## src/rtl/uart_pkg.sv

```systemverilog
// Shared definitions for the UART transmit scheduler: FSM state encoding,
// idle line level and a small index-width helper.
package uart_pkg;

  localparam logic [2:0] ST_IDLE   = 3'd0;
  localparam logic [2:0] ST_START  = 3'd1;
  localparam logic [2:0] ST_DATA   = 3'd2;
  localparam logic [2:0] ST_PARITY = 3'd3;
  localparam logic [2:0] ST_STOP   = 3'd4;

  localparam logic UART_IDLE_LEVEL = 1'b1;

  typedef enum logic [2:0] {
    S_IDLE   = ST_IDLE,
    S_START  = ST_START,
    S_DATA   = ST_DATA,
    S_PARITY = ST_PARITY,
    S_STOP   = ST_STOP
  } tx_state_t;

  // Bits needed to index n items, never less than one.
  function automatic int idx_width(input int n);
    return (n > 1) ? $clog2(n) : 1;
  endfunction

endpackage

```

## src/rtl/uart_tx_scheduler_if.sv

```systemverilog
// Requester-side handshake bundle of the UART transmit scheduler:
// per-requester request/data in, one-hot grant and frame status out.
interface uart_tx_scheduler_if #(
  parameter int NUM_REQ = 2,
  parameter int DATA_W  = 8
);

  logic [NUM_REQ-1:0]        req;
  logic [NUM_REQ*DATA_W-1:0] req_data;
  logic [NUM_REQ-1:0]        gnt;
  logic                      busy;
  logic                      done;

  modport master (
    output req,
    output req_data,
    input  gnt,
    input  busy,
    input  done
  );

  modport slave (
    input  req,
    input  req_data,
    output gnt,
    output busy,
    output done
  );

endinterface

```

## src/rtl/rr_arbiter.sv

```systemverilog
// Combinational round-robin arbiter: picks the first set request at or above
// rr_ptr (wrapping) and returns it both one-hot and as an index.
module rr_arbiter
  import uart_pkg::*;
#(
  parameter int NUM_REQ = 2,
  parameter int IDX_W   = idx_width(NUM_REQ)
) (
  input  logic [NUM_REQ-1:0] req,
  input  logic [IDX_W-1:0]   rr_ptr,
  output logic [NUM_REQ-1:0] gnt,
  output logic [IDX_W-1:0]   winner,
  output logic               any
);

  logic [NUM_REQ-1:0] rot;
  int                 w;

  always_comb begin
    // Rotate so rr_ptr lands at bit 0; the lowest set bit is then the winner.
    rot    = NUM_REQ'({req, req} >> rr_ptr);
    any    = 1'b0;
    w      = 0;
    winner = '0;
    for (int k = NUM_REQ - 1; k >= 0; k--) begin
      if (rot[k]) begin
        any = 1'b1;
        w   = int'(rr_ptr) + k;
      end
    end
    if (w >= NUM_REQ) w = w - NUM_REQ;
    winner = IDX_W'(w);
    gnt    = '0;
    for (int j = 0; j < NUM_REQ; j++) begin
      gnt[j] = any && (winner == IDX_W'(j));
    end
  end

endmodule

```

## src/rtl/uart_tx_scheduler.sv

```systemverilog
// Round-robin UART transmit scheduler: grants one requester per frame, phase-aligns the
// external baud generator and frames bits on baud_clk falling edges. Optional even parity: UART_TX_PARITY_EN.
module uart_tx_scheduler
  import uart_pkg::*;
#(
  parameter int NUM_REQ   = 2,
  parameter int DATA_W    = 8,
  parameter int STOP_BITS = 1
) (
  input  logic               Clock,
  input  logic               reset,
  uart_tx_scheduler_if.slave bus,
  input  logic               baud_clk,
  output logic               baud_rst,
  output logic               tx
);

  localparam int IDX_W = idx_width(NUM_REQ);
  localparam int CNT_W = idx_width(DATA_W);

  tx_state_t          state;
  logic [IDX_W-1:0]   rr_ptr;
  logic [IDX_W-1:0]   next_ptr;
  logic               baud_clk_q;
  logic               baud_rst_q;
  logic [CNT_W-1:0]   bit_cnt;
  logic               stop_cnt;
  logic [DATA_W-1:0]  shift;
  logic [DATA_W-1:0]  shift_nxt;
  logic [DATA_W-1:0]  sel_data;
  logic [NUM_REQ-1:0] arb_gnt;
  logic [IDX_W-1:0]   arb_winner;
  logic               arb_any;
  logic               fall;
  logic               last_bit;
  logic               last_stop;

  rr_arbiter #(
    .NUM_REQ (NUM_REQ),
    .IDX_W   (IDX_W)
  ) u_arb (
    .req    (bus.req),
    .rr_ptr (rr_ptr),
    .gnt    (arb_gnt),
    .winner (arb_winner),
    .any    (arb_any)
  );

  always_comb begin
    sel_data = '0;
    for (int i = 0; i < NUM_REQ; i++) begin
      if (arb_gnt[i]) sel_data = bus.req_data[i*DATA_W +: DATA_W];
    end
  end

  // A fall seen while the generator is being reset (or just after) is stale phase.
  assign fall      = baud_clk_q & ~baud_clk & ~(baud_rst | baud_rst_q);
  assign last_bit  = (bit_cnt == CNT_W'(DATA_W - 1));
  assign last_stop = (stop_cnt == 1'(STOP_BITS - 1));
  assign shift_nxt = shift >> 1;
  assign next_ptr  = (arb_winner == IDX_W'(NUM_REQ - 1)) ? '0 : arb_winner + IDX_W'(1);

  always_ff @(posedge Clock) begin
    if (state == S_IDLE && arb_any) shift <= sel_data;
    else if (state == S_DATA && fall) shift <= shift_nxt;
  end

`ifdef UART_TX_PARITY_EN
  logic parity;
  always_ff @(posedge Clock) begin
    if (state == S_IDLE && arb_any) parity <= ^sel_data;
  end
`endif

  always_ff @(posedge Clock) begin
    if (reset) begin
      state      <= S_IDLE;
      rr_ptr     <= '0;
      baud_clk_q <= 1'b0;
      baud_rst_q <= 1'b0;
      baud_rst   <= 1'b0;
      bit_cnt    <= '0;
      stop_cnt   <= 1'b0;
      tx         <= UART_IDLE_LEVEL;
      bus.gnt    <= '0;
      bus.busy   <= 1'b0;
      bus.done   <= 1'b0;
    end else begin
      bus.gnt    <= '0;
      bus.done   <= 1'b0;
      baud_rst   <= 1'b0;
      baud_rst_q <= baud_rst;
      baud_clk_q <= baud_rst ? 1'b0 : baud_clk;
      case (state)
        S_IDLE: begin
          tx <= UART_IDLE_LEVEL;
          if (arb_any) begin
            bus.gnt  <= arb_gnt;
            bus.busy <= 1'b1;
            baud_rst <= 1'b1;
            rr_ptr   <= next_ptr;
            state    <= S_START;
          end
        end
        S_START: begin
          // Line drops one cycle after the generator reset lands, matching the
          // one-cycle fall-detect lag so the start bit is a full baud period.
          tx <= baud_rst ? UART_IDLE_LEVEL : ~UART_IDLE_LEVEL;
          if (fall) begin
            state   <= S_DATA;
            bit_cnt <= '0;
            tx      <= shift[0];
          end
        end
        S_DATA: begin
          if (fall) begin
            if (last_bit) begin
`ifdef UART_TX_PARITY_EN
              state <= S_PARITY;
              tx    <= parity;
`else
              state    <= S_STOP;
              stop_cnt <= 1'b0;
              tx       <= UART_IDLE_LEVEL;
`endif
            end else begin
              bit_cnt <= bit_cnt + CNT_W'(1);
              tx      <= shift_nxt[0];
            end
          end
        end
`ifdef UART_TX_PARITY_EN
        S_PARITY: begin
          if (fall) begin
            state    <= S_STOP;
            stop_cnt <= 1'b0;
            tx       <= UART_IDLE_LEVEL;
          end
        end
`endif
        S_STOP: begin
          tx <= UART_IDLE_LEVEL;
          if (fall) begin
            if (last_stop) begin
              bus.done <= 1'b1;
              bus.busy <= 1'b0;
              state    <= S_IDLE;
            end else begin
              stop_cnt <= stop_cnt + 1'b1;
            end
          end
        end
        default: begin
          state <= S_IDLE;
          tx    <= UART_IDLE_LEVEL;
        end
      endcase
    end
  end

endmodule

```

## src/flat_wrapper.sv

```systemverilog
// flat-port wrapper written by rule: the top's interface ports become plain ports
module uart_tx_scheduler_flat import uart_pkg::*;
#(
  parameter int NUM_REQ   = 2,
  parameter int DATA_W    = 8,
  parameter int STOP_BITS = 1
)
  (Clock, reset, baud_clk, baud_rst, tx, bus_req, bus_req_data, bus_gnt, bus_busy, bus_done);
  uart_tx_scheduler_if #(.NUM_REQ(NUM_REQ), .DATA_W(DATA_W)) bus_i ();
  input  logic Clock;
  input  logic reset;
  input  logic baud_clk;
  output logic baud_rst;
  output logic tx;
  input wire logic [$bits(bus_i.req)-1:0] bus_req;
  input wire logic [$bits(bus_i.req_data)-1:0] bus_req_data;
  output wire logic [$bits(bus_i.gnt)-1:0] bus_gnt;
  output wire logic [$bits(bus_i.busy)-1:0] bus_busy;
  output wire logic [$bits(bus_i.done)-1:0] bus_done;
  assign bus_i.req = bus_req;
  assign bus_i.req_data = bus_req_data;
  assign bus_gnt = bus_i.gnt;
  assign bus_busy = bus_i.busy;
  assign bus_done = bus_i.done;
  uart_tx_scheduler #(.NUM_REQ(NUM_REQ), .DATA_W(DATA_W), .STOP_BITS(STOP_BITS)) u_core (.Clock(Clock), .reset(reset), .bus(bus_i), .baud_clk(baud_clk), .baud_rst(baud_rst), .tx(tx));
endmodule
```

## config.mk

```make
export PLATFORM = asap7
export DESIGN_NAME = uart_tx_scheduler_flat
export DESIGN_NICKNAME = d
export VERILOG_FILES = /design/src/rtl/uart_pkg.sv /design/src/rtl/uart_tx_scheduler_if.sv /design/src/rtl/rr_arbiter.sv /design/src/rtl/uart_tx_scheduler.sv /design/src/flat_wrapper.sv
export SDC_FILE = /design/constraint.sdc
export NUM_CORES = 1
export LEC_CHECK = 0
export BUFFER_PORTS_ARGS = -buffer_cell BUFx2_ASAP7_75t_R
export CAP_MARGIN = 0
export CORE_UTILIZATION = 38
export CORNER = TC
export CTS_CLUSTER_DIAMETER = 50
export DETAILED_ROUTE_END_ITERATION = 10
export SLEW_MARGIN = 0
export SYNTH_ARGS = -nofsm -noshare
export SYNTH_HDL_FRONTEND = slang
export SYNTH_HIERARCHICAL = 1
export SYNTH_MINIMUM_KEEP_SIZE = 0
export SYNTH_SLANG_ARGS = --single-unit
```

## constraint.sdc

```tcl
# times in ps, capacitances in fF
create_clock -name Clock -period 410 [get_ports Clock]
set_input_delay 102.5 -clock Clock [delete_from_list [all_inputs] [get_ports Clock]]
set_output_delay 102.5 -clock Clock [all_outputs]
set_load 0.5 [all_outputs]
```

Word level (Yosys, flattened, before mapping)
Index checks and enable logic that the tools add are counted.
- add/subtract/negate cells: 5
- bitwise gates (word level): 10
- shift operators: 1
- mux-type cells: 37
- order comparisons: 1
- eq/ne operators: 11
- reduce and logical (&&, ||, !) cells: 18
- operator list (cell ; count):
    $mux 8 ; 4
    $mux 3 ; 9
    $mux 1 ; 17
    $pmux 3 s4 ; 1
    $reduce_and 4->1 ; 3
    $ne 2x1->1 const B ; 5
    $reduce_bool 2->1 ; 4
    $not 1->1 ; 7
    $eq 3x3->1 const B ; 2
    $pmux 1 s2 ; 3
    $pmux 3 s2 ; 1
    $reduce_and 6->1 ; 1
    $reduce_or 3->1 ; 2
    $logic_and 1x1->1 ; 4
    $mux 2 ; 2
    $ne 2x2->1 const B ; 2
    $reduce_or 2->1 ; 2
    $shr 4x1->2 ; 1
    $add 3x1->3 const B ; 1
    $eq 3x1->1 const B ; 1
    $eq 3x2->1 const B ; 1
    $logic_not 3->1 ; 1
    $add 1x1->1 const B ; 2
    $add 1x1->2 const B ; 1
    5 further kinds ; 6
- flip-flop bits (word level): 24
- input port bits: 21

Depth between registers and ports, before layout
Gate-level depths: netlist (run 1).
- word-level depth: 10
- depth in mapped cells: 9
- mapped depth without buffers: 7

By module
The synthesis (run 1) kept the hierarchy.
- by module, submodules not included (module ; sequential area each (µm²) ; area each (µm²) ; instances ; cells an instance):
    uart_tx_scheduler ; 6.707 ; 15.980 ; 1 ; 128
    rr_arbiter ; 0.000 ; 0.467 ; 1 ; 5

Worst setup path before layout (run 1)
Ideal clock, no wire load.
- kind: in2reg
- from: input bus_req[0]
- to: register u_core.shift[4]
- setup time: 5.7 ps
- data arrival time: 301.8 ps
- stages on the path: 9
- setup slack: 102.5 ps
- cells stage by stage: INVx2 -> OA21x2 -> BUFx2 -> BUFx2 -> INVx1 -> AND2x2 -> AO221x1 -> OA211x2 -> AO21x2
- RTL lines (element ; RTL line ; source):
    start, declared ; flat_wrapper.sv:15 ; input wire logic [$bits(bus_i.req)-1:0] bus_req;
    $shr 4x1->2 * ; rr_arbiter.sv:21 ; rot = NUM_REQ'({req, req} >> rr_ptr);
    $mux 2 ; rr_arbiter.sv:26 ; if (rot[k]) begin
    $mux 2 * ; rr_arbiter.sv:26 ;
    $ge 2x2->1 or $sub 1x1->1 (tied branches) ; rr_arbiter.sv:31 ; if (w >= NUM_REQ) w = w - NUM_REQ;
    $mux 1 * ; rr_arbiter.sv:31 ;
    via u_core.arb_winner ; uart_tx_scheduler.sv:32 ; logic [IDX_W-1:0] arb_winner;
    $logic_and 1x1->1 * ; rr_arbiter.sv:35 ; gnt[j] = any && (winner == IDX_W'(j));
    via u_core.arb_gnt[1] ; uart_tx_scheduler.sv:31 ; logic [NUM_REQ-1:0] arb_gnt;
    $mux 8 * ; uart_tx_scheduler.sv:52 ; if (arb_gnt[i]) sel_data = bus.req_data[i*DATA_W +: DATA_W];
    $mux 8 * ; uart_tx_scheduler.sv:64 ; if (state == S_IDLE && arb_any) shift <= sel_data;
    end signal, assigned ; uart_tx_scheduler.sv:64 ;
    end signal, assigned ; uart_tx_scheduler.sv:65 ; else if (state == S_DATA && fall) shift <= shift_nxt;
    end, declared ; uart_tx_scheduler.sv:28 ; logic [DATA_W-1:0] shift;
The timed path passes the listed nets; every way through them passes the cells marked *.
A chain may end at the register's enable or synchronous reset.

Worst setup path after layout (run 1)
- from: register u_core.baud_rst
- to: output baud_rst
- RTL lines (element ; RTL line ; source):
    start, declared ; uart_tx_scheduler.sv:14 ; output logic baud_rst,
    start signal, assigned ; uart_tx_scheduler.sv:81 ; baud_rst <= 1'b0;
    start signal, assigned ; uart_tx_scheduler.sv:91 ; baud_rst <= 1'b0;
    start signal, assigned ; uart_tx_scheduler.sv:100 ; baud_rst <= 1'b1;
    end, declared ; flat_wrapper.sv:13 ; output logic baud_rst;
No word-level cell between the ends.

==> results of run 1 <==
logic make-up after synthesis:
| family | count (synthesis) |
|---|---|
| simple gates | 40 |
| compound gates | 38 |
| buf+inv | 32 |
| flops | 23 |
where the power goes:
part / switching (W) / internal, W / leakage (nW)
clock network: 0.0000197 / 0.00000999 / 0.273
logic: 0.0000172 / 0.0000209 / 10.0
registers: 0.00000414 / 0.0000787 / 5.18
total: 0.0000410 / 0.000110 / 15.5
synthesized netlist by cell type:
cell type / instances
INVx2: 1
AND3x1: 9
DFFHQNx1: 23
AND4x1: 2
OR2x2: 1
OA21x2: 6
AO221x2: 1
AO32x1: 1
NAND2x1: 5
INVx1: 25
OR3x1: 3
OA211x2: 7
AOI211x1: 1
AND4x2: 2
AO22x1: 3
AO21x1: 7
NOR2x1: 6
AND2x2: 5
OR5x2: 1
NAND2x2: 1
AOI21x1: 2
AO221x1: 5
OR4x2: 1
AO21x2: 5
BUFx2: 5
OR3x2: 1
OR4x1: 2
OR2x4: 1
INVx3: 1
path summary, 6_finish.rpt:
| check | slack (ps) | to |
|---|---|---|
| max | 149 | baud_rst |
| min | 59 | u_core/bit_cnt[2] |
| min reg2reg | 59 | u_core/bit_cnt[2] |
| max reg2reg | 159 | u_core/shift[2] |
layer usage:
layer  GRT usage  wire, µm  vias up
M2         0.106       121      626
M4        0.0203        19       20
M5        0.0264        17        0
M7             0         0        -
M3         0.101       141       49
M1             -         -      509
M6             0         0        0
cells in the final DEF (no fill, tap or decap), types with 2 or more instances in the layout:
cell / netlist / layout
BUFx2: 5 / 30
INVx1: 25 / 25
DFFHQNx1: 23 / 23
AND3x1: 9 / 9
AO21x1: 7 / 7
OA211x2: 7 / 7
NOR2x1: 6 / 6
OA21x2: 6 / 6
NAND2x1: 5 / 5
AND2x2: 5 / 5
AO221x1: 5 / 5
AO21x2: 5 / 5
AO22x1: 3 / 3
OR3x1: 3 / 3
AND4x2: 2 / 2
AND4x1: 2 / 2
OR4x1: 2 / 2
AOI21x1: 2 / 2
worst max-delay path: stages (launching register included):
cell	delay [ps]
DFFHQNx1	77
INVx3	14
BUFx2	19
metrics by stage:
stage | worst slack [ps] | cells | hold slack [ps] | util
finish | 149 | 206 | 58.6 | 0.465
global route | 142 | 206 | 62.1 | 0.465
detailed placement | 98.8 | 202 | 59.6 | 0.458
floorplan | 103 | 133 | 56.1 | -
CTS | 147 | 206 | 59.1 | 0.465
global placement | 102 | 202 | 57.8 | 0.458
final cells by class:
| cell class | count | area [µm²] |
|---|---|---|
| clock buffers | 4 | 0.292 |
| fillers | 220 | 22.7 |
| inverters | 27 | 1.22 |
| multi-input cells | 78 | 8.15 |
| flip-flops and latches | 23 | 6.71 |
| well taps | 48 | 1.40 |
| repair buffers | 26 | 1.90 |
sequential cells by signal, summed over array words and instances, names as in the netlist:
register,flops
u_core/rr_ptr,1
u_core/state,3
u_core/bus.gnt,2
u_core/bus.busy,1
u_core/baud_clk_q,1
u_core/shift,8
u_core/bus.done,1
u_core/tx,1
u_core/baud_rst_q,1
u_core/baud_rst,1
u_core/bit_cnt,3
==> flow_summary.ini, run 1 <==
[placed_design]
globalplace.congestion = 0.489
io_buffer_count = 26
dp_hpwl_um = 237
postPlaceCellArea_um2 = 19.4

[finish]
diodes = 0
syn2layout_area_growth_pct = 19.6
fin_area_um2 = 19.7
drive_above_1_share = 0.405
fin_nets = 180

[timing]
max_freq_ghz = 3.84
finalSetupTns_ps = 0
finalHoldViolations = 0
slew_headroom = 0.793
fin_crit_sh = 0.636
grt_setup_unrepaired = no
tightestPinTransition_ps = 66.2
slew_viol_final = 0
finalSetupViolations = 0
skew_ps = 4.19
period_needed_ps = 261

[cts]
numCtsBuffers = 3
h-tree-depth = 1
cts_tree = built
clock-sinks = 23
clockBufferDepth = 2
ctsResizeCount = 0
path_clk_slew_ps = 38
clk_latency_ps = 48
hold_buffers = 0
cts_root_buffer = BUFx2
cts_setup_buffers = 0

[detailed_routing]
vias = 1204
drt-initial-drc-count = 42
vias_per_cell = 5.84
post_drt_wl_per_cell_um = 1.46
first_pass_iters = 3
routed_wl_um = 300
final_antenna_net_count = 0
drc = 0

[logic_synthesis]
synth_comb_area_leader = compound AO/OA/AOI/OAI gates
avgSynthCellArea_um2 = 0.124
synth_compound_area_frac = 0.265
synth_top_area_cell = DFFHQNx1
ys_seq_area_frac = 0.408
syn_area_um2 = 16.4
synth.net_count = 154
synthAdderAreaFrac = 0
synth-seq-cells = 23
yosys.area.top_type_share = 0.408
synthDistinctLibCells = 29
synth_xor_area_frac = 0
postSynthCellCount = 133
synthTopCellsByArea = DFFHQNx1 (41%), INVx1 (6.6%), OA211x2 (5.0%)
synthSimpleGateAreaFrac = 0.230
yosysWarnings = 34

[worst_setup_path]
crit_arrival_ps = 158
startpoint = u_core/baud_rst
critPathKind = reg2out
critPathLaunchType = flip-flop
timing.rr.start = u_core/rr_ptr
cp.required_ps = 308
cp_max_fo = 5
cp-end-kind = primary output
rr_worst_depth = 7

[global_route]
grt_pass1_vias = 1169
grtUsageTotal = 0.0520
grt_overflow_total = 0
grt_max_degree = 16
grt_first_pass_wirelength_um = 493

[floorplan]
core_area_um2 = 42.3
die_h_um = 8.58
rows = 24
initial_core_util = 0.388
ios = 27
fp.dieW_um = 8.58
dieArea_um2 = 73.6

[status]
status = finished clean

[hold_path]
min-delay-start = u_core/bit_cnt[2]
holdPathStages = 1
hp-class = reg2reg

[flow_run]
drv.max_cap_violation_count = 0

[power_and_ir_drop]
p_per_area_mw_per_mm2 = 7660
peakVddDrop_mv = 1.39
power_w = 0.000151
leakagePower_nw = 15.5
No activity file was read; power rests on OpenSTA's default activity.
==> run 2: changes to the inputs <==
==> constraint.sdc (replaced) <==
# times in ps, capacitances in fF
create_clock -name Clock -period 260 [get_ports Clock]
set_input_delay 65 -clock Clock [delete_from_list [all_inputs] [get_ports Clock]]
set_output_delay 65 -clock Clock [all_outputs]
set_load 0.5 [all_outputs]
==> flow_summary.ini, run 2 (synthesized netlist as in run 1, its figures left out) <==
[timing]
finalHoldViolations = 0
period_needed_ps = 245
finalSetupViolations = 0
fin_crit_sh = 0.943
slew_viol_final = 0
slew_headroom = 0.801
max_freq_ghz = 4.08
tightestPinTransition_ps = 63.6
skew_ps = 5.10
finalSetupTns_ps = 0
grt_setup_unrepaired = no

[detailed_routing]
vias = 1257
final_antenna_net_count = 0
drt-initial-drc-count = 39
routed_wl_um = 305
post_drt_wl_per_cell_um = 1.44
vias_per_cell = 5.93
first_pass_iters = 4
drc = 0

[finish]
fin_nets = 186
finalNonFillerCells = 212
top_regs = u_core/shift x8, u_core/bit_cnt x3, u_core/state x3
layout.cells.most_common = BUFx2
syn2layout_area_growth_pct = 25.4
diodes = 0
layout_common_cells = BUFx2 (29), INVx1 (24), DFFHQNx1 (23)
post-route-util = 0.487
drive_above_1_share = 0.433
largest_reg_flops = 8
top_register = u_core/shift
fin_area_um2 = 20.6

[worst_setup_path]
critPathKind = reg2reg
cp.required_ps = 312
rr_worst_depth = 5
critPathLaunchType = flip-flop
crit_arrival_ps = 297
cp-end-kind = flip-flop
reg2reg_slack_ps = 15
timing.rr.start = u_core/state[0]
cp_max_fo = 8
r2r-end = u_core/shift[1]
startpoint = u_core/state[0]

[cts]
cts_root_buffer = BUFx2
clockBufferDepth = 2
numCtsBuffers = 3
clk_latency_ps = 51
cts_setup_buffers = 0
h-tree-depth = 1
cts_tree = built
ctsResizeCount = 0
hold_buffers = 0
clock-sinks = 23
path_clk_slew_ps = 44

[placed_design]
dp_hpwl_um = 248
postPlaceCellArea_um2 = 20.0
io_buffer_count = 26
dpl.cell_count = 208
globalplace.congestion = 0.489

[global_route]
grt_first_pass_wirelength_um = 503
grt_overflow_total = 0
grtUsageTotal = 0.0522
grt_max_degree = 15
grt_pass1_vias = 1255

[power_and_ir_drop]
peakVddDrop_mv = 3.01
p_per_area_mw_per_mm2 = 13600
leakagePower_nw = 17.0

[floorplan]
ios = 27
rows = 24
core_area_um2 = 42.3
fp.dieW_um = 8.58
initial_core_util = 0.388
dieArea_um2 = 73.6
die_h_um = 8.58

[status]
status = finished clean

[hold_path]
min-delay-start = baud_clk
hp-class = in2reg
holdPathStages = 2
hold_end = u_core/baud_clk_q

[flow_run]
drv.max_cap_violation_count = 0
==> run 2: critical path, stage by stage (launching register included) <==
cell and delay, ps:
DFFHQNx1 79, INVx1 23, OR3x2 47, AO221x1 34, OA211x2 37, AO21x2 25
==> run 2: how the worst max path moves through the flow <==
stage	endpoint	depth (start not counted)
after floorplan	u_core/shift[4]	9
after CTS	u_core/shift[1]	5
after global placement	u_core/shift[0]	7
after global routing	u_core/shift[1]	5
final	u_core/shift[1]	5
after detailed placement	u_core/shift[1]	7
==> run 2: layer usage <==
| metal | vias up | share of wire | wire length [µm] | GRT usage |
|---|---|---|---|---|
| M1 | 521 | - | - | - |
| M2 | 656 | 0.35 | 108 | 0.101 |
| M3 | 60 | 0.50 | 152 | 0.105 |
| M4 | 20 | 0.082 | 25 | 0.0219 |
| M5 | 0 | 0.059 | 18 | 0.0276 |
| M6 | 0 | 0 | 0 | 0 |
| M7 | - | 0 | 0 | 0 |
==> run 2: power breakdown <==
| group | leakage (nW) | internal (W) | switching [W] |
|---|---|---|---|
| combinational | 10.9 | 0.0000356 | 0.0000283 |
| sequential | 5.18 | 0.000124 | 0.00000654 |
| clock | 0.921 | 0.0000500 | 0.0000350 |
==> run 2: layout make-up <==
| class | instances | area [µm²] |
|---|---|---|
| Clock buffer | 4 | 0.656 |
| Timing Repair Buffer | 32 | 2.42 |
| Fill cell | 233 | 21.7 |
| Tap cell | 48 | 1.40 |
| Inverter | 27 | 1.24 |
| Sequential cell | 23 | 6.71 |
| Multi-Input combinational cell | 78 | 8.21 |
==> run 2: per-stage QoR <==
stage / setup WS [ps] / total power, W / hold slack [ps]
6_report: 14.9 / 0.000280 / 26.1
5_1_grt: 8.19 / 0.000287 / 23.8
4_1_cts: 15.8 / 0.000281 / 25.5
3_5_place_dp: -0.412 / 0.000200 / 58.2
3_3_place_gp: 1.38 / 0.000199 / 57.8
2_1_floorplan: 2.90 / 0.000185 / 56.1
